==> src/rtl/convolve_pipelined.sv <==
// Two-stage pipelined 1-D convolution of a captured filter and signal.
// Stage 1 forms every tap product for one output index per cycle; stage 2
// sums them and writes the wrapped 16-bit result into that index's slot.
// `load` is both the synchronous reset and the input capture strobe.
module convolve_pipelined #(
  parameter int unsigned LEN             = 2,
  parameter int unsigned SIGNAL_LENGTH_1 = 4
) (
  input  logic                                      clk,
  input  logic                                      load,
  input  logic signed [(LEN+1)*16:0]                flaten_filter_coeff,
  input  logic signed [(SIGNAL_LENGTH_1+1)*16:0]    flaten_signal,
  output logic signed [(LEN+SIGNAL_LENGTH_1+1)*16:0] flatten_conv_result,
  output logic                                      is_completed
);

  localparam int unsigned Taps    = LEN + 1;
  localparam int unsigned Samples = SIGNAL_LENGTH_1 + 1;
  localparam int unsigned N       = LEN + SIGNAL_LENGTH_1 + 1;
  localparam int unsigned IdxW    = $clog2(N + 1);
  // Enough headroom that summing all products never loses precision.
  localparam int unsigned SumW    = 32 + $clog2(Taps) + 1;

  localparam logic [IdxW-1:0] NumOut = IdxW'(N);

  // Captured operands
  logic signed [15:0] coeff_q [Taps];
  logic signed [15:0] coeff_d [Taps];
  logic signed [15:0] sig_q   [Samples];
  logic signed [15:0] sig_d   [Samples];

  // Stage 1: issue counter and registered products
  logic [IdxW-1:0]    issue_q, issue_d;
  logic               s1_valid_q, s1_valid_d;
  logic [IdxW-1:0]    s1_idx_q, s1_idx_d;
  logic signed [31:0] prod_q [Taps];
  logic signed [31:0] prod_d [Taps];

  // Stage 2: result slots and completion
  logic [N-1:0][15:0] result_q, result_d;
  logic               done_q, done_d;

  // The top bit of each flattened input carries no data.
  logic unused_top;
  assign unused_top = flaten_filter_coeff[Taps*16] ^ flaten_signal[Samples*16];

  // Next-state for capture, both pipeline stages and completion.
  always_comb begin
    logic signed [15:0]     x_sel;
    logic signed [SumW-1:0] sum;

    coeff_d    = coeff_q;
    sig_d      = sig_q;
    issue_d    = issue_q;
    s1_valid_d = s1_valid_q;
    s1_idx_d   = s1_idx_q;
    prod_d     = prod_q;
    result_d   = result_q;
    done_d     = done_q;
    x_sel      = '0;
    sum        = '0;

    if (load) begin
      for (int k = 0; k < Taps; k++) begin
        coeff_d[k] = flaten_filter_coeff[k*16 +: 16];
      end
      for (int j = 0; j < Samples; j++) begin
        sig_d[j] = flaten_signal[j*16 +: 16];
      end
      issue_d    = '0;
      s1_valid_d = 1'b0;
      s1_idx_d   = '0;
      result_d   = '0;
      done_d     = 1'b0;
    end else begin
      // Stage 1: products for output index issue_q; out-of-range samples are zero.
      if (issue_q < NumOut) begin
        for (int k = 0; k < Taps; k++) begin
          x_sel = '0;
          for (int j = 0; j < Samples; j++) begin
            if (int'(issue_q) == j + k) begin
              x_sel = sig_q[j];
            end
          end
          prod_d[k] = coeff_q[k] * x_sel;
        end
        s1_valid_d = 1'b1;
        s1_idx_d   = issue_q;
        issue_d    = issue_q + IdxW'(1);
      end else begin
        s1_valid_d = 1'b0;
      end

      // Stage 2: full-precision sum, low 16 bits kept.
      if (s1_valid_q) begin
        for (int k = 0; k < Taps; k++) begin
          sum = sum + SumW'(prod_q[k]);
        end
        for (int n = 0; n < N; n++) begin
          if (s1_idx_q == IdxW'(n)) begin
            result_d[n] = sum[15:0];
          end
        end
      end

      // Every index issued and the last one written back: pipeline is drained.
      if (issue_q == NumOut && !s1_valid_q) begin
        done_d = 1'b1;
      end
    end
  end

  // State registers; load acts as the synchronous reset.
  always_ff @(posedge clk) begin
    coeff_q    <= coeff_d;
    sig_q      <= sig_d;
    issue_q    <= issue_d;
    s1_valid_q <= s1_valid_d;
    s1_idx_q   <= s1_idx_d;
    prod_q     <= prod_d;
    result_q   <= result_d;
    done_q     <= done_d;
  end

  assign flatten_conv_result = {1'b0, result_q};
  assign is_completed        = done_q;

endmodule

==> config.mk <==
export PLATFORM = ihp-sg13g2
export DESIGN_NAME = convolve_pipelined
export DESIGN_NICKNAME = d
export VERILOG_FILES = /design/src/rtl/convolve_pipelined.sv
export SDC_FILE = /design/constraint.sdc
export NUM_CORES = 1
export LEC_CHECK = 0
export ABC_CLOCK_PERIOD_IN_PS = 6700
export CAP_MARGIN = 20
export CORE_UTILIZATION = 55
export CTS_CLUSTER_SIZE = 7
export DETAILED_ROUTE_END_ITERATION = 10
export DONT_BUFFER_PORTS = 1
export GPL_TIMING_DRIVEN = 1
export PLACE_DENSITY = 0.67
export SETUP_SLACK_MARGIN = 0.15
export SYNTH_ARGS = -nofsm -noshare
export SYNTH_HDL_FRONTEND = slang
export SYNTH_SLANG_ARGS = --single-unit
==> constraint.sdc <==
create_clock -name clk -period 6.7 [get_ports clk]
set_clock_uncertainty 0.1 [all_clocks]
set_input_delay 1.34 -clock clk [delete_from_list [all_inputs] [get_ports clk]]
set_output_delay 1.34 -clock clk [all_outputs]
set_load 0.02 [all_outputs]
==> ihp-sg13g2_excerpts/config.mk <==
# Excerpt of ihp-sg13g2/config.mk
# The design's config.mk overrides what is set with ?=.
export DONT_USE_CELLS += \
sg13g2_lgcp_1 \
sg13g2_sighold \
sg13g2_slgcp_1 \
sg13g2_dfrbp_2
export MIN_ROUTING_LAYER    ?= Metal2
export MAX_ROUTING_LAYER    ?= Metal5
==> ihp-sg13g2_excerpts/tech.lef <==
# Excerpt of ihp-sg13g2/lef/sg13g2_tech.lef
LAYER Metal2
  TYPE ROUTING ;
  DIRECTION VERTICAL ;
  PITCH 0.48 ;
  WIDTH 0.20 ;
END Metal2
LAYER Metal3
  TYPE ROUTING ;
  DIRECTION HORIZONTAL ;
  PITCH 0.42 ;
  WIDTH 0.20 ;
END Metal3
LAYER Metal4
  TYPE ROUTING ;
  DIRECTION VERTICAL ;
  PITCH 0.48 ;
  WIDTH 0.20 ;
END Metal4
LAYER Metal5
  TYPE ROUTING ;
  DIRECTION HORIZONTAL ;
  PITCH 0.42 ;
  WIDTH 0.20 ;
END Metal5
# Excerpt of ihp-sg13g2/lef/sg13g2_stdcell.lef
SITE CoreSite
  CLASS CORE ;
  SIZE 0.48 BY 3.78 ;
END CoreSite
==> ihp-sg13g2_excerpts/setRC.tcl <==
# Excerpt of ihp-sg13g2/setRC.tcl
# Resistance in kohm and capacitance in pF, per um of wire. Final timing uses extracted values instead.
set_layer_rc -layer Metal2 -resistance 2.53519E-03 -capacitance 1.69121E-04
set_layer_rc -layer Metal3 -resistance 1.54329E-03 -capacitance 1.82832E-04
set_layer_rc -layer Metal4 -resistance 6.31424E-04 -capacitance 1.66454E-04
set_layer_rc -layer Metal5 -resistance 6.84051E-04 -capacitance 8.57431E-05
set_wire_rc -signal -resistance 2.07259E-03 -capacitance 1.73072E-04
set_wire_rc -clock -resistance 2.48603E-03 -capacitance 1.44812E-04
==> ihp-sg13g2_excerpts/cells.lib <==
/* Parts of the Liberty data used for synthesis and timing (excerpt, values as in the source).
   Cells: for some kinds of gate, the type with the most instances after synthesis (run 1). It also
   covers part of the worst setup path after synthesis (run 1). Some of that path's arcs have their
   delay table, in full. Other cells, attributes and tables are omitted. */
/* ihp-sg13g2/lib/sg13g2_stdcell_typ_1p20V_25C.lib */
library (sg13g2_stdcell_typ_1p20V_25C) {
  delay_model : table_lookup;
  capacitive_load_unit (1,pf);
  leakage_power_unit : "1pW";
  time_unit : "1ns";
  voltage_unit : "1V";
  nom_temperature : 25;
  nom_voltage : 1.2;
  operating_conditions (sg13g2_stdcell_typ_1p20V_25C) {
    process : 1;
    temperature : 25;
    voltage : 1.2;
  }
  lu_table_template (TIMING_DELAY_7x7ds1) {
    variable_1 : input_net_transition;
    variable_2 : total_output_net_capacitance;
  }
  cell (sg13g2_buf_1) {
    area : 7.2576;
    cell_leakage_power : 110.317;
    pin (X) {
      direction : "output";
      function : "A";
    }
    pin (A) {
      direction : "input";
      capacitance : 0.00226339;
      rise_capacitance : 0.00229273;
      fall_capacitance : 0.00223405;
    }
  }
  cell (sg13g2_buf_2) {
    area : 9.072;
    pin (X) {
      direction : "output";
      function : "A";
      timing () {
        related_pin : "A";
        timing_sense : positive_unate;
        timing_type : combinational;
        cell_fall (TIMING_DELAY_7x7ds1) {
          index_1 ("0.0186, 0.0966, 0.174, 0.3294, 0.6408, 1.263, 2.5074");
          index_2 ("0.001, 0.0468, 0.078, 0.1296, 0.216, 0.36, 0.6");
          values ( \
            "0.0610477, 0.122568, 0.157706, 0.215185, 0.311077, 0.470558, 0.736255", \
            "0.0973287, 0.160149, 0.195372, 0.252816, 0.348678, 0.508213, 0.773823", \
            "0.121182, 0.185907, 0.221283, 0.278717, 0.374545, 0.533945, 0.799671", \
            "0.154834, 0.224317, 0.259635, 0.317004, 0.4127, 0.572011, 0.837483", \
            "0.200369, 0.278554, 0.314848, 0.371552, 0.466412, 0.625818, 0.890958", \
            "0.25536, 0.348347, 0.386094, 0.442896, 0.537948, 0.696205, 0.961124", \
            "0.323575, 0.436744, 0.478766, 0.539276, 0.635419, 0.794093, 1.05872" \
          );
        }
      }
    }
    pin (A) {
      direction : "input";
      capacitance : 0.00261926;
      rise_capacitance : 0.002663;
      fall_capacitance : 0.00257552;
    }
  }
  cell (sg13g2_nand2_1) {
    area : 7.2576;
    cell_leakage_power : 81.2456;
    pin (Y) {
      direction : "output";
      function : "!(A*B)";
    }
    pin (A) {
      direction : "input";
      capacitance : 0.00288593;
      rise_capacitance : 0.00292764;
      fall_capacitance : 0.00284422;
    }
    pin (B) {
      direction : "input";
      capacitance : 0.00297812;
      rise_capacitance : 0.00309603;
      fall_capacitance : 0.0028602;
    }
  }
  cell (sg13g2_o21ai_1) {
    area : 9.072;
    pin (Y) {
      direction : "output";
      function : "!((A1+A2)*B1)";
      timing () {
        related_pin : "A2";
        timing_sense : negative_unate;
        timing_type : combinational;
        cell_fall (TIMING_DELAY_7x7ds1) {
          index_1 ("0.0186, 0.0966, 0.174, 0.3294, 0.6408, 1.263, 2.5074");
          index_2 ("0.001, 0.0234, 0.039, 0.0648, 0.108, 0.18, 0.3");
          values ( \
            "0.0393224, 0.133673, 0.19786, 0.304057, 0.481726, 0.777599, 1.27088", \
            "0.0625656, 0.168741, 0.233757, 0.340186, 0.518086, 0.81456, 1.30742", \
            "0.0752713, 0.197652, 0.26575, 0.373535, 0.551716, 0.848064, 1.34173", \
            "0.0903018, 0.244209, 0.320506, 0.435625, 0.617644, 0.914489, 1.40805", \
            "0.105905, 0.314431, 0.408094, 0.540585, 0.739224, 1.04678, 1.54334", \
            "0.119384, 0.412472, 0.536391, 0.703169, 0.938571, 1.28172, 1.80436", \
            "0.127418, 0.532428, 0.707497, 0.935265, 1.23622, 1.65535, 2.25106" \
          );
        }
      }
    }
    pin (A1) {
      direction : "input";
      capacitance : 0.00337155;
      rise_capacitance : 0.00346418;
      fall_capacitance : 0.00327892;
    }
    pin (A2) {
      direction : "input";
      capacitance : 0.0033406;
      rise_capacitance : 0.00352754;
      fall_capacitance : 0.00315366;
    }
    pin (B1) {
      direction : "input";
      capacitance : 0.00320963;
      rise_capacitance : 0.00329962;
      fall_capacitance : 0.00311964;
    }
  }
  cell (sg13g2_xnor2_1) {
    area : 14.5152;
    cell_leakage_power : 194.767;
    pin (Y) {
      direction : "output";
      function : "!(A^B)";
    }
    pin (A) {
      direction : "input";
      capacitance : 0.00562179;
      rise_capacitance : 0.00565498;
      fall_capacitance : 0.0055886;
    }
    pin (B) {
      direction : "input";
      capacitance : 0.00508831;
      rise_capacitance : 0.00510961;
      fall_capacitance : 0.00506701;
    }
  }
}
* Use of the excerpt's cells after synthesis (run 1)
** Cells by type
- nand2_1 :: count 640, area of all instances 4644.9 µm²
- xnor2_1 :: count 548, area of all instances 7954.3 µm²
- buf_1 :: count 484, area of all instances 3512.7 µm²
- o21ai_1 :: count 406, area of all instances 3683.2 µm²
- buf_2 :: count 67, area of all instances 607.8 µm²
- types not in the excerpt (35) :: count 2676, area of all instances 40160.6 µm²
- total :: count 4821, area of all instances 60563.5 µm²

* Cell delays on the worst setup path before layout (run 1)
OpenSTA, ideal clock, no wires.
** Launch
- Kind :: register to register
- Clock arrival at the launching flip-flop :: 0.0000 ns
** Arc by arc
- dfrbpq_1 :: pins CLK -> Q, edges rise -> rise, input transition 0.0000 ns, fanout 1, load capacitance 0.0173 pF, arc delay 0.1948 ns, arrival at the output 0.1948 ns
- buf_16 :: pins A -> X, edges rise -> rise, input transition 0.0798 ns, fanout 6, load capacitance 0.0502 pF, arc delay 0.0954 ns, arrival at the output 0.2902 ns
- buf_16 :: pins A -> X, edges rise -> rise, input transition 0.0291 ns, fanout 10, load capacitance 0.0568 pF, arc delay 0.0721 ns, arrival at the output 0.3623 ns
- buf_16 :: pins A -> X, edges rise -> rise, input transition 0.0284 ns, fanout 10, load capacitance 0.0379 pF, arc delay 0.0680 ns, arrival at the output 0.4304 ns
- buf_4 :: pins A -> X, edges rise -> rise, input transition 0.0238 ns, fanout 10, load capacitance 0.0468 pF, arc delay 0.1111 ns, arrival at the output 0.5415 ns
- buf_4 :: pins A -> X, edges rise -> rise, input transition 0.0627 ns, fanout 10, load capacitance 0.0377 pF, arc delay 0.1246 ns, arrival at the output 0.6661 ns
- buf_4 :: pins A -> X, edges rise -> rise, input transition 0.0552 ns, fanout 10, load capacitance 0.0387 pF, arc delay 0.1214 ns, arrival at the output 0.7875 ns
- mux2_1 :: pins S -> X, edges rise -> fall, input transition 0.0560 ns, fanout 1, load capacitance 0.0027 pF, arc delay 0.1597 ns, arrival at the output 0.9473 ns
- mux4_1 :: pins A0 -> X, edges fall -> fall, input transition 0.0350 ns, fanout 1, load capacitance 0.0026 pF, arc delay 0.1724 ns, arrival at the output 1.1197 ns
- buf_2 :: pins A -> X, edges fall -> fall, input transition 0.0373 ns, fanout 6, load capacitance 0.0172 pF, arc delay 0.0916 ns, arrival at the output 1.2113 ns
- nand2_1 :: pins B -> Y, edges fall -> rise, input transition 0.0397 ns, fanout 3, load capacitance 0.0113 pF, arc delay 0.0650 ns, arrival at the output 1.2762 ns
- nor2_1 :: pins B -> Y, edges rise -> fall, input transition 0.0697 ns, fanout 1, load capacitance 0.0033 pF, arc delay 0.0428 ns, arrival at the output 1.3190 ns
- [... 3 more ...]
- xor2_1 :: pins A -> X, edges rise -> rise, input transition 0.1106 ns, fanout 3, load capacitance 0.0117 pF, arc delay 0.1770 ns, arrival at the output 1.9136 ns
- xnor2_1 :: pins A -> Y, edges rise -> rise, input transition 0.1287 ns, fanout 1, load capacitance 0.0051 pF, arc delay 0.1254 ns, arrival at the output 2.0391 ns
- xnor2_1 :: pins B -> Y, edges rise -> rise, input transition 0.0830 ns, fanout 3, load capacitance 0.0100 pF, arc delay 0.1268 ns, arrival at the output 2.1659 ns
- xnor2_1 :: pins B -> Y, edges rise -> rise, input transition 0.1204 ns, fanout 1, load capacitance 0.0051 pF, arc delay 0.1195 ns, arrival at the output 2.2854 ns
- xnor2_1 :: pins B -> Y, edges rise -> rise, input transition 0.0876 ns, fanout 3, load capacitance 0.0118 pF, arc delay 0.1399 ns, arrival at the output 2.4253 ns
- xor2_1 :: pins B -> X, edges rise -> rise, input transition 0.1341 ns, fanout 1, load capacitance 0.0051 pF, arc delay 0.1405 ns, arrival at the output 2.5657 ns
- xnor2_1 :: pins B -> Y, edges rise -> rise, input transition 0.0770 ns, fanout 4, load capacitance 0.0149 pF, arc delay 0.1544 ns, arrival at the output 2.7201 ns
- a221oi_1 :: pins B2 -> Y, edges rise -> fall, input transition 0.1556 ns, fanout 1, load capacitance 0.0026 pF, arc delay 0.1034 ns, arrival at the output 2.8235 ns
- or4_1 :: pins A -> X, edges fall -> fall, input transition 0.0924 ns, fanout 2, load capacitance 0.0115 pF, arc delay 0.2517 ns, arrival at the output 3.0752 ns
- a21oi_2 :: pins A1 -> Y, edges fall -> rise, input transition 0.0691 ns, fanout 1, load capacitance 0.0051 pF, arc delay 0.0712 ns, arrival at the output 3.1465 ns
- xnor2_1 :: pins B -> Y, edges rise -> rise, input transition 0.0489 ns, fanout 1, load capacitance 0.0035 pF, arc delay 0.0882 ns, arrival at the output 3.2347 ns
- o21ai_1 :: pins A2 -> Y, edges rise -> fall, input transition 0.0656 ns, fanout 1, load capacitance 0.0014 pF, arc delay 0.0553 ns, arrival at the output 3.2900 ns
** At the end point
- Data arrival time :: 3.2900 ns
- Data required time :: 6.4736 ns
- Path slack :: 3.1836 ns

==> metrics.yaml, run 1 <==
clocking:
  h_tree_depth: 3
  post_cts_resize_count: 0
  clock_tree.buffer_depth: 3
  post-cts-setup-buffers: 0
  tritoncts: "built"
  cts_root_buf: "sg13g2_buf_16"
  clk-insertion-delay-late_ns: 0.29
  cts_sinks: 296
  cts_buffers: 52
  clock_pin_transition_on_the_worst_setup_and_hold_timing_paths_ns: 0.03
  post_cts_hold_fix_bufs: 0
worst_setup_path:
  path_class: "flip-flop to flip-flop"
  crit_start: "issue_q[2]"
  crit_path_end_kind: "flip-flop"
  critical_path_arrival_ns: 5.15
  crit_fanout: 8
  cp-start-kind: "flip-flop"
  reg2reg_from: "issue_q[2]"
  critPathRequiredTime_ns: 6.76
placement:
  place_congestion: 0.557
  io_buffers: 0
  dp.final_hpwl_mm: 113
  place_worst_setup_slack_ns: 1.78
timing:
  setup_viol: 0
  fanout_violations: 0
  finalHoldViolations: 0
  final_period_minus_worst_setup_slack_ns: 5.09
  fmax_mhz: 196
  final_min_period_over_clock_period_pct: 76.0
  setup_repair_after_global_routing_missed_its_margin: "no"
  worstMarginPinSlew_ns: 0.745
  final.setup.worst_slack_ns: 1.61
  worst_slew_margin_rel_pct: 70.3
  setup-tns-final_ns: 0
  final-max-slew-violation-count: 0
global_routing:
  antenna_violations_before_repair: 0
  grt_pass1_wl_mm: 207
  use_metal3_pct: 23.0
  globalRoute.totalOverflow: 0
  grt_max_degree: 278
  layer_with_the_highest_usage: "Metal2"
  grtUsageTotal_pct: 13.0
  globalRoutemetal2Util_pct: 29.3
  number_of_global_route_vias_before_repair: 29534
  metal4_use_gr_pct: 0.300
layout:
  diodes: 0
  design.final.nets: 4924
  synthToLayoutAreaGrowth_pct: 1.69
  final_cell_mix: "sg13g2_nand2_1, sg13g2_xnor2_1, sg13g2_nor2_1, sg13g2_o21ai_1, sg13g2_a21oi_1"
  final_common_cell: "sg13g2_nand2_1"
  sequential_cell_area_um2: 14500
  layout_cell_share_with_drive_strength_beyond_1_pct: 1.65
  fillers: 6331
  multi_input_combinational_cell_area_um2: 40100
yosys:
  synth_seq_cells: 296
  synthesis.instances: 4821
  netlist_area_um2: 60600
  ys_warn_count: 1
  synth_ff_type: "sg13g2_dfrbpq_1"
  postSynthAreaPerCell_um2: 12.6
  ys_types: 40
  sequential_to_total_area_share_from_yosys_stat_pct: 23.9
min_path:
  hold_class: "flip-flop to flip-flop"
  holdCritStartpoint: "prod_q[15]"
power:
  p_leak_nw: 3200
  worst_ir_drop_vdd_uv: 8110
  power.density_cell_area_nw_per_um2: 177
detailed_routing:
  detailedRoute.firstIterationViolations: 2044
  drt_antenna_net_count: 0
  metal4RoutedLength_mm: 5.93
  vias: 30828
  wl_mm: 139
  route.detailed.drc: 0
  drt_pass1_iterations: 5
  routed-wl-metal3_mm: 67.1
  wire_length_per_cell_um: 29.0
  vias_per_cell: 6.43
  routedLengthmetal2_mm: 65.9
floorplanning:
  die_width_um: 367
  io_pins: 246
  floorplan_row_count: 87
  core_um2: 109000
  y_dimension_of_the_die_um: 367
  tapcell.inserted: 0
  design.die.area_um2: 135000
  initial_standard_cell_utilization_of_the_core_pct: 55.6
status:
  outcome: "finished, final reports clean"
flow_run:
  total_of_max_cap_violations: 0
==> power by group <==
| group | total, mW | internal [mW] | switching (mW) |
|---|---|---|---|
| Sequential | 3.01 | 2.75 | 0.259 |
| Combinational | 6.04 | 2.29 | 3.75 |
| Clock | 1.86 | 1.24 | 0.618 |
==> final timing paths <==
path | cells after the start | endpoint | slack (ns)
hold reg to reg | 2 | prod_q[15] | 0.19
setup / recovery | 25 | prod_q[47] | 1.61
hold / removal | 2 | prod_q[15] | 0.19
setup reg to reg | 25 | prod_q[47] | 1.61
==> registers in the layout, summed over array words and instances, names as in the netlist <==
signal	flops
s1_valid_q	1
flatten_conv_result	112
is_completed	1
sig_q	80
prod_q	48
s1_idx_q	3
issue_q	3
coeff_q	48
==> per-layer routing <==
layer	share of wire [%]	up-vias
Metal4	4.3	22
Metal3	48	904
Metal5	0.17	-
Metal1	-	15914
Metal2	47	13988
==> stage by stage <==
stage / cell area, um^2 / std cells / hold WS, ns / utilization (%) / total power [mW]
finish: 61600 / 4797 / 0.193 / 56.5 / 10.9
global route: 61600 / 4797 / 0.216 / 56.5 / 11.7
CTS: 61600 / 4797 / 0.194 / 56.5 / 10.9
detailed placement: 59000 / 4738 / 0.188 / 54.2 / 9.08
global placement: 59000 / 4738 / 0.187 / 54.2 / 8.97
floorplan: 62700 / 5116 / 0.172 / - / 7.78
==> layout make-up <==
| type | count | share of cell area, % |
|---|---|---|
| Inverter | 106 | 0.940 |
| Clock inverter | 2 | 0.0265 |
| Sequential cell | 296 | 23.5 |
| Clock buffer | 57 | 4.20 |
| Timing Repair Buffer | 229 | 2.70 |
| Tie cell | 297 | 3.50 |
| Multi-Input combinational cell | 3810 | 65.1 |
==> Yosys cell counts, types with 6 or more instances <==
cell / number / area [um^2]
sg13g2_or4_1: 6 / 87.1
sg13g2_nand2_1: 640 / 4640
sg13g2_or2_1: 66 / 599
sg13g2_buf_1: 484 / 3510
sg13g2_mux4_1: 9 / 343
sg13g2_buf_4: 28 / 406
sg13g2_nor2b_1: 60 / 544
sg13g2_buf_8: 19 / 448
sg13g2_mux2_1: 172 / 3120
sg13g2_xor2_1: 158 / 2290
sg13g2_nand3_1: 128 / 1160
sg13g2_a22oi_1: 78 / 846
sg13g2_and2_1: 109 / 989
sg13g2_inv_1: 105 / 572
sg13g2_nand4_1: 46 / 501
sg13g2_buf_16: 9 / 408
sg13g2_buf_2: 67 / 608
sg13g2_or3_1: 20 / 254
sg13g2_nor4_1: 33 / 359
sg13g2_nor2_1: 460 / 3340
sg13g2_nor3_1: 167 / 1520
sg13g2_a21o_1: 108 / 1370
sg13g2_xnor2_1: 548 / 7950
sg13g2_a21oi_2: 12 / 174
sg13g2_a21oi_1: 298 / 2700
sg13g2_nand3b_1: 51 / 648
sg13g2_nand2b_1: 74 / 671
sg13g2_and4_1: 18 / 261
sg13g2_dfrbpq_1: 296 / 14500
sg13g2_o21ai_1: 406 / 3680
sg13g2_a221oi_1: 102 / 1480
sg13g2_and3_1: 33 / 419
==> kinds of logic after synthesis <==
group	share of synthesized area [%]
muxes	5.72
DFF	23.9
and+or+nand+nor	26.6
buffers and inverters	9.84
other	0.0240
xor gates and xnor gates	16.9
AOI/OAI and AO/OA	17.0
==> critical path: stages (launching register included) <==
cell             delay, ns
sg13g2_dfrbpq_1       0.23
sg13g2_buf_1          0.18
sg13g2_buf_1          0.25
sg13g2_nand3b_1       0.22
sg13g2_buf_1          0.18
sg13g2_buf_1          0.18
sg13g2_buf_1          0.19
sg13g2_nor3_1         0.07
sg13g2_a221oi_1       0.33
sg13g2_xor2_1         0.27
sg13g2_xor2_1         0.22
sg13g2_a21oi_2        0.07
sg13g2_nor4_1         0.28
sg13g2_xnor2_1        0.18
sg13g2_xnor2_1        0.16
sg13g2_xor2_1         0.18
sg13g2_nand4_1        0.24
sg13g2_nand3_1        0.09
sg13g2_nand4_1        0.27
sg13g2_a21o_1         0.20
sg13g2_a21oi_2        0.13
sg13g2_a221oi_1       0.07
sg13g2_or4_1          0.27
sg13g2_a21oi_2        0.08
sg13g2_xnor2_1        0.19
sg13g2_o21ai_1        0.10
No activity file was read; power rests on OpenSTA's default activity.
==> run 2: changes to the inputs <==
--- a/config.mk
+++ b/config.mk
@@ -5,7 +5,7 @@
 export SDC_FILE = /design/constraint.sdc
 export NUM_CORES = 1
 export LEC_CHECK = 0
-export ABC_CLOCK_PERIOD_IN_PS = 6700
+export ABC_CLOCK_PERIOD_IN_PS = 5000
 export CAP_MARGIN = 20
 export CORE_UTILIZATION = 55
 export CTS_CLUSTER_SIZE = 7
==> constraint.sdc (replaced) <==
create_clock -name clk -period 5 [get_ports clk]
set_clock_uncertainty 0.1 [all_clocks]
set_input_delay 1 -clock clk [delete_from_list [all_inputs] [get_ports clk]]
set_output_delay 1 -clock clk [all_outputs]
set_load 0.02 [all_outputs]
==> metrics.yaml, run 2 (synthesis results as in run 1) <==
status:
  outcome: "finished, final reports clean"  # unchanged
timing:
  setup-tns-final_ns: 0  # unchanged
  worst_slew_margin_rel_pct: 72.1  # was 70.3%
  setup_repair_after_global_routing_missed_its_margin: "yes"  # was no
  setup_viol: 0  # unchanged
  final_min_period_over_clock_period_pct: 91.8  # was 76.0%
  worstMarginPinSlew_ns: 0.699  # was 0.745 ns
  final-max-slew-violation-count: 0  # unchanged
  fmax_mhz: 218  # was 196 MHz
  final_period_minus_worst_setup_slack_ns: 4.59  # was 5.09 ns
  finalHoldViolations: 0  # unchanged
  fin_hold_ws_ns: 0.193  # about the same
  fanout_violations: 0  # unchanged
worst_setup_path:
  critical_path.top_delay_family: "compound AO/OA/AOI/OAI gates"  # was simple AND/OR/NAND/NOR gates
  worst_reg_to_reg_path_cell_count: 23  # was 25
  critPathMaxStageDelay_ns: 0.38  # was 0.33 ns
  cp-start-kind: "flip-flop"  # unchanged
  critPathBufInv: 3  # was 5
  cp_cell_sequence: "buf_1 > buf_1 > mux2_1 > a221oi_1 > nor2_1 > buf_1 > nand2_1 > xnor2_1 > a21oi_1 > o21ai_1 > nand3_1 > a21o_1 > xnor2_1 > nor4_1 > or4_1 > xor2_1 > and3_1 > nor4_2 > nor2_1 > o21ai_1 > a21oi_1 > xnor2_1 > o21ai_1"
  slowest_cell_on_the_critical_path: "sg13g2_a221oi_1"  # unchanged
  crit_fanout: 8  # unchanged
  path_class: "flip-flop to flip-flop"  # unchanged
  setup.reg_to_reg.worst_slack_ns: 0.41  # was 1.61 ns
  critical_path_arrival_ns: 4.65  # was 5.15 ns
  crit_path_end_kind: "flip-flop"  # unchanged
  crit_cells: 23  # was 25
  critPathRequiredTime_ns: 5.07  # was 6.76 ns
placement:
  placed_cell_count: 4760  # was 4738
  io_buffers: 0  # unchanged
  place_congestion: 0.562  # was 0.557
  dp.final_hpwl_mm: 112  # was 113 mm
power:
  worst_ir_drop_vdd_uv: 8210  # was 8110 uV
  power.density_cell_area_nw_per_um2: 235  # was 177 nW/um^2
  p_leak_nw: 3190  # was 3200 nW
detailed_routing:
  vias_per_cell: 6.43  # about the same
  vias: 31236  # was 30828
  drt_pass1_iterations: 5  # unchanged
  routed-wl-metal3_mm: 66.7  # was 67.1 mm
  route.detailed.drc: 0  # unchanged
  routedLengthmetal2_mm: 64.9  # was 65.9 mm
  wl_mm: 139  # about the same
  detailedRoute.firstIterationViolations: 2150  # was 2044
  wire_length_per_cell_um: 28.6  # was 29.0 um
  highest-signal-layer: "Metal5"  # unchanged
  metal4RoutedLength_mm: 7.04  # was 5.93 mm
  drt_antenna_net_count: 0  # unchanged
clocking:
  cts_buffers: 52  # unchanged
  clock_tree.buffer_depth: 3  # unchanged
  post_cts_hold_fix_bufs: 0  # unchanged
  cts_sinks: 296  # unchanged
  h_tree_depth: 3  # unchanged
  clock_pin_transition_on_the_worst_setup_and_hold_timing_paths_ns: 0.03  # about the same
  cts_root_buf: "sg13g2_buf_16"  # unchanged
  clk-insertion-delay-late_ns: 0.31  # was 0.29 ns
  tritoncts: "built"  # unchanged
floorplanning:
  floorplan_row_count: 87  # unchanged
  io_pins: 246  # unchanged
  y_dimension_of_the_die_um: 367  # unchanged
  initial_standard_cell_utilization_of_the_core_pct: 55.6  # unchanged
  core_um2: 109000  # unchanged
  tapcell.inserted: 0  # unchanged
  die_width_um: 367  # unchanged
  design.die.area_um2: 135000  # unchanged
layout:
  design.final.nets: 4985  # was 4924
  final_common_cell: "sg13g2_nand2_1"  # unchanged
  final_cells: 4858  # was 4797
  largest_register_ff_count: 112  # unchanged
  final_cell_mix: "sg13g2_nand2_1, sg13g2_xnor2_1, sg13g2_nor2_1, sg13g2_o21ai_1"  # was sg13g2_nand2_1, sg13g2_xnor2_1, sg13g2_nor2_1, sg13g2_o21ai_1, sg13g2_a21oi_1
  diodes: 0  # unchanged
  synthToLayoutAreaGrowth_pct: 2.63  # was 1.69%
  fillers: 6215  # was 6331
  layout_cell_share_with_drive_strength_beyond_1_pct: 2.39  # was 1.65%
flow_run:
  total_of_max_cap_violations: 0  # unchanged
global_routing:
  grt_max_degree: 278  # unchanged
  grt_pass1_wl_mm: 206  # was 207 mm
  globalRoute.totalOverflow: 0  # unchanged
  grtUsageTotal_pct: 13.0  # about the same
  number_of_global_route_vias_before_repair: 29687  # was 29534
  antenna_violations_before_repair: 0  # unchanged
min_path:
  hold_depth: 2  # unchanged
  hold_class: "flip-flop to flip-flop"  # unchanged
==> run 2: cell types whose count changed in the layout (fill, tap and decap cells not counted), moves of 3 or more <==
cell            delta
sg13g2_buf_1      +32
sg13g2_nor2b_2     +3
sg13g2_nor2b_1     -3
sg13g2_a21oi_1     -3
sg13g2_buf_2      +25
sg13g2_a21oi_2     +3
==> run 2: path summary, 6_finish.rpt <==
path              startpoint          to
setup / recovery  issue_q[1]  prod_q[15]
hold / removal    prod_q[15]  prod_q[15]
setup reg to reg  issue_q[1]  prod_q[15]
hold reg to reg   prod_q[15]  prod_q[15]
==> run 2: worst min-delay path, delay by kind of cell (launching register included) <==
kind            cells  cell delay, ns
compound gates      1            0.04
flops               1            0.18
simple gates        1            0.04
==> run 2: layer usage <==
layer	vias to the layer above	GRT usage [%]
Metal5	-	0
Metal4	42	0.313
Metal3	983	23.1
Metal2	14190	29.2
Metal1	16021	-
==> run 2: report_power, final <==
| group | internal [mW] | switching [mW] | total [mW] |
|---|---|---|---|
| sequential | 3.68 | 0.340 | 4.03 |
| combinational | 3.11 | 5.01 | 8.12 |
| clock | 1.66 | 0.815 | 2.47 |
==> run 2: timing repair <==
action | in CTS | in global routing
setup endpoints to repair | 0 | 8
setup buffers | 0 | 39
resized for setup | 0 | 10
==> run 2: through the flow <==
step	power [mW]	setup slack [ns]	instance area [um^2]	utilization [%]
2_1_floorplan	10.4	1.48	62700	-
3_3_place_gp	12.0	0.368	59200	54.3
3_5_place_dp	12.1	0.303	59200	54.3
4_1_cts	14.6	0.278	61800	56.7
5_1_grt	15.7	0.139	62200	57.1
6_report	14.6	0.412	62200	57.1
==> run 2: layout make-up <==
class,instances,area [um^2],share of cell area (%)
repair buffers,290,2200,3.53
flip-flops and latches,296,14500,23.3
tie cells,297,2160,3.47
multi-input cells,3810,40100,64.6
clock inverters,2,16.3,0.0263
clock buffers,57,2590,4.16
inverters,106,579,0.931
==> run 3: changes to the inputs <==
--- a/config.mk
+++ b/config.mk
@@ -13,7 +13,7 @@
 export DONT_BUFFER_PORTS = 1
 export GPL_TIMING_DRIVEN = 1
 export PLACE_DENSITY = 0.67
-export SETUP_SLACK_MARGIN = 0.15
+export SETUP_SLACK_MARGIN = 0.5
 export SYNTH_ARGS = -nofsm -noshare
 export SYNTH_HDL_FRONTEND = slang
 export SYNTH_SLANG_ARGS = --single-unit
==> metrics.yaml, run 3 (synthesis results as in run 1) <==
worst_setup_path:
  cp-start-kind: "flip-flop"  # unchanged
  critical-path-top-cell-by-count: "sg13g2_xor2_1"
  critPathMaxStageDelay_ns: 0.28  # was 0.38 ns
  critPathRequiredTime_ns: 5.08  # was 5.07 ns
  crit_fanout: 8  # unchanged
  crit_path_end_kind: "flip-flop"  # unchanged
  critical_path_arrival_ns: 4.45  # was 4.65 ns
  path_class: "flip-flop to flip-flop"  # unchanged
  cp_cell_sequence: "buf_1 > buf_1 > mux4_1 > and2_1 > o21ai_1 > xnor2_1 > xor2_1 > xor2_1 > xnor2_1 > xnor2_1 > xor2_1 > nor2_1 > a221oi_1 > xor2_1 > buf_1 > a21oi_1 > a221oi_1 > buf_2 > o21ai_1 > o21ai_1 > nand3_1 > a21oi_2 > xor2_1 > o21ai_1"  # was buf_1 > buf_1 > mux2_1 > a221oi_1 > nor2_1 > buf_1 > nand2_1 > xnor2_1 > a21oi_1 > o21ai_1 > nand3_1 > a21o_1 > xnor2_1 > nor4_1 > or4_1 > xor2_1 > and3_1 > nor4_2 > nor2_1 > o21ai_1 > a21oi_1 > xnor2_1 > o21ai_1
  slowest_cell_on_the_critical_path: "sg13g2_mux4_1"  # was sg13g2_a221oi_1
power:
  power.density_cell_area_nw_per_um2: 235  # about the same
  total_switching_power_mw: 6.26  # was 6.17 mW
  p_int_mw: 8.56  # was 8.45 mW
  p_clk_share_pct: 16.7  # was 16.9%
  pwr-share-comb_pct: 56.1  # was 55.5%
  worst_ir_drop_vdd_uv: 8030  # was 8210 uV
  power.share.sequential_pct: 27.2  # was 27.5%
  p_leak_nw: 3150  # was 3190 nW
  power_switching_share_pct: 42.2  # about the same
floorplanning:
  initial_standard_cell_utilization_of_the_core_pct: 55.6  # unchanged
  y_dimension_of_the_die_um: 367  # unchanged
  die_width_um: 367  # unchanged
  core_um2: 109000  # unchanged
  io_pins: 246  # unchanged
  floorplan_row_count: 87  # unchanged
  design.die.area_um2: 135000  # unchanged
  tapcell.inserted: 0  # unchanged
layout:
  layout_cell_share_with_drive_strength_beyond_1_pct: 3.80  # was 2.39%
  fillers: 6175  # was 6215
  final_cell_mix: "sg13g2_nand2_1, sg13g2_xnor2_1, sg13g2_nor2_1, sg13g2_o21ai_1, sg13g2_buf_1"  # was sg13g2_nand2_1, sg13g2_xnor2_1, sg13g2_nor2_1, sg13g2_o21ai_1
  final_common_cell: "sg13g2_nand2_1"  # unchanged
  largest_register_ff_count: 112  # unchanged
  design.final.nets: 5076  # was 4985
  diodes: 0  # unchanged
  fin_util_pct: 57.9  # was 57.1%
  synthToLayoutAreaGrowth_pct: 4.13  # was 2.63%
clocking:
  cts_sinks: 296  # unchanged
  clk-insertion-delay-late_ns: 0.32  # was 0.31 ns
  cts_root_buf: "sg13g2_buf_16"  # unchanged
  cts_buffers: 52  # unchanged
  tritoncts: "built"  # unchanged
  clock_pin_transition_on_the_worst_setup_and_hold_timing_paths_ns: 0.03  # about the same
  h_tree_depth: 3  # unchanged
  clock_tree.buffer_depth: 3  # unchanged
status:
  outcome: "finished, final reports clean"  # unchanged
timing:
  fmax_mhz: 229  # was 218 MHz
  worst_slew_margin_rel_pct: 71.9  # was 72.1%
  fanout_violations: 0  # unchanged
  final-max-slew-violation-count: 0  # unchanged
  final_min_period_over_clock_period_pct: 87.3  # was 91.8%
  worstMarginPinSlew_ns: 0.704  # was 0.699 ns
  finalHoldViolations: 0  # unchanged
  setup_viol: 0  # unchanged
  final_period_minus_worst_setup_slack_ns: 4.36  # was 4.59 ns
  setup-tns-final_ns: 0  # unchanged
  setup_repair_after_global_routing_missed_its_margin: "yes"  # unchanged
detailed_routing:
  detailedRoute.firstIterationViolations: 2135  # was 2150
  vias_per_cell: 6.41  # was 6.43
  drt_antenna_net_count: 0  # unchanged
  route.detailed.drc: 0  # unchanged
  vias: 31712  # was 31236
  wl_mm: 140  # was 139 mm
  drt_pass1_iterations: 5  # unchanged
  wire_length_per_cell_um: 28.3  # was 28.6 um
placement:
  io_buffers: 0  # unchanged
  dp.final_hpwl_mm: 112  # unchanged
  place_congestion: 0.562  # unchanged
global_routing:
  antenna_violations_before_repair: 0  # unchanged
  grtUsageTotal_pct: 13.1  # was 13.0%
  number_of_global_route_vias_before_repair: 29774  # was 29687
  globalRoute.totalOverflow: 0  # unchanged
  grt_pass1_wl_mm: 207  # was 206 mm
  grt_max_degree: 278  # unchanged
flow_run:
  total_of_max_cap_violations: 0  # unchanged
min_path:
  hold_class: "flip-flop to flip-flop"  # unchanged
[run 3: changes by cell type in the layout (fill, tap and decap cells not counted), sizes merged]
cell / before / now
buf: 347 / 438
[run 3: layout make-up]
| class | instances | area [um^2] | area share, % |
|---|---|---|---|
| clock inverters | 2 | 16.3 | 0.0259 |
| repair buffers | 381 | 2980 | 4.72 |
| tie cells | 297 | 2160 | 3.42 |
| inverters | 106 | 581 | 0.921 |
| multi-input cells | 3810 | 40200 | 63.8 |
| clock buffers | 57 | 2590 | 4.10 |
| flip-flops and latches | 296 | 14500 | 23.0 |
[run 3: layer usage]
metal | wire length (um) | up-vias | GRT usage, %
Metal5 | 134 | - | 0
Metal2 | 65600 | 14451 | 29.3
Metal3 | 67100 | 1035 | 23.0
Metal1 | - | 16205 | -
Metal4 | 7360 | 21 | 0.347
[run 3: final timing paths]
path	start	endpoint	slack, ns	cells after the start
max	issue_q[1]	prod_q[78]	0.64	24
min	prod_q[15]	prod_q[15]	0.19	2
max reg2reg	issue_q[1]	prod_q[78]	0.64	24
min reg2reg	prod_q[15]	prod_q[15]	0.19	2
[run 3: metrics by stage]
stage          setup slack (ns)  power, mW  std cells  instance area, um^2  hold WS (ns)
2_1_floorplan              1.48       10.4       5116                62700         0.172
3_3_place_gp              0.368       12.0       4760                59200         0.183
3_5_place_dp              0.303       12.1       4760                59200         0.187
4_1_cts                   0.497       14.7       4848                62100         0.195
5_1_grt                   0.365       15.8       4949                63100         0.225
6_report                  0.635       14.8       4949                63100         0.193
[run 3: power by group through the flow]
stage	Combinational [mW]	Clock [mW]	Sequential (mW)
after floorplan	6.61	0	3.81
final	8.31	2.48	4.03
after global placement	7.98	0	4.05
after detailed placement	8.09	0	4.06
after global routing	9.18	2.59	4.07
after CTS	8.15	2.49	4.03
[run 3: critical path: cells and delay by family, from the launching register on]
kind,cells,cell delay (ns)
compound gates,8,1.10
xor+xnor,8,1.48
buf+inv,4,0.64
flops,1,0.24
mux,1,0.28
simple gates,3,0.40
[run 3: repair_timing]
| action | 4_1_cts | 5_1_grt |
|---|---|---|
| setup buffers | 29 | 101 |
| pin swaps | 22 | 63 |
| endpoints found under the setup margin | 7 | 12 |
| cloned | 0 | 0 |
| hold buffers | 0 | 0 |
| resized for setup | 7 | 49 |
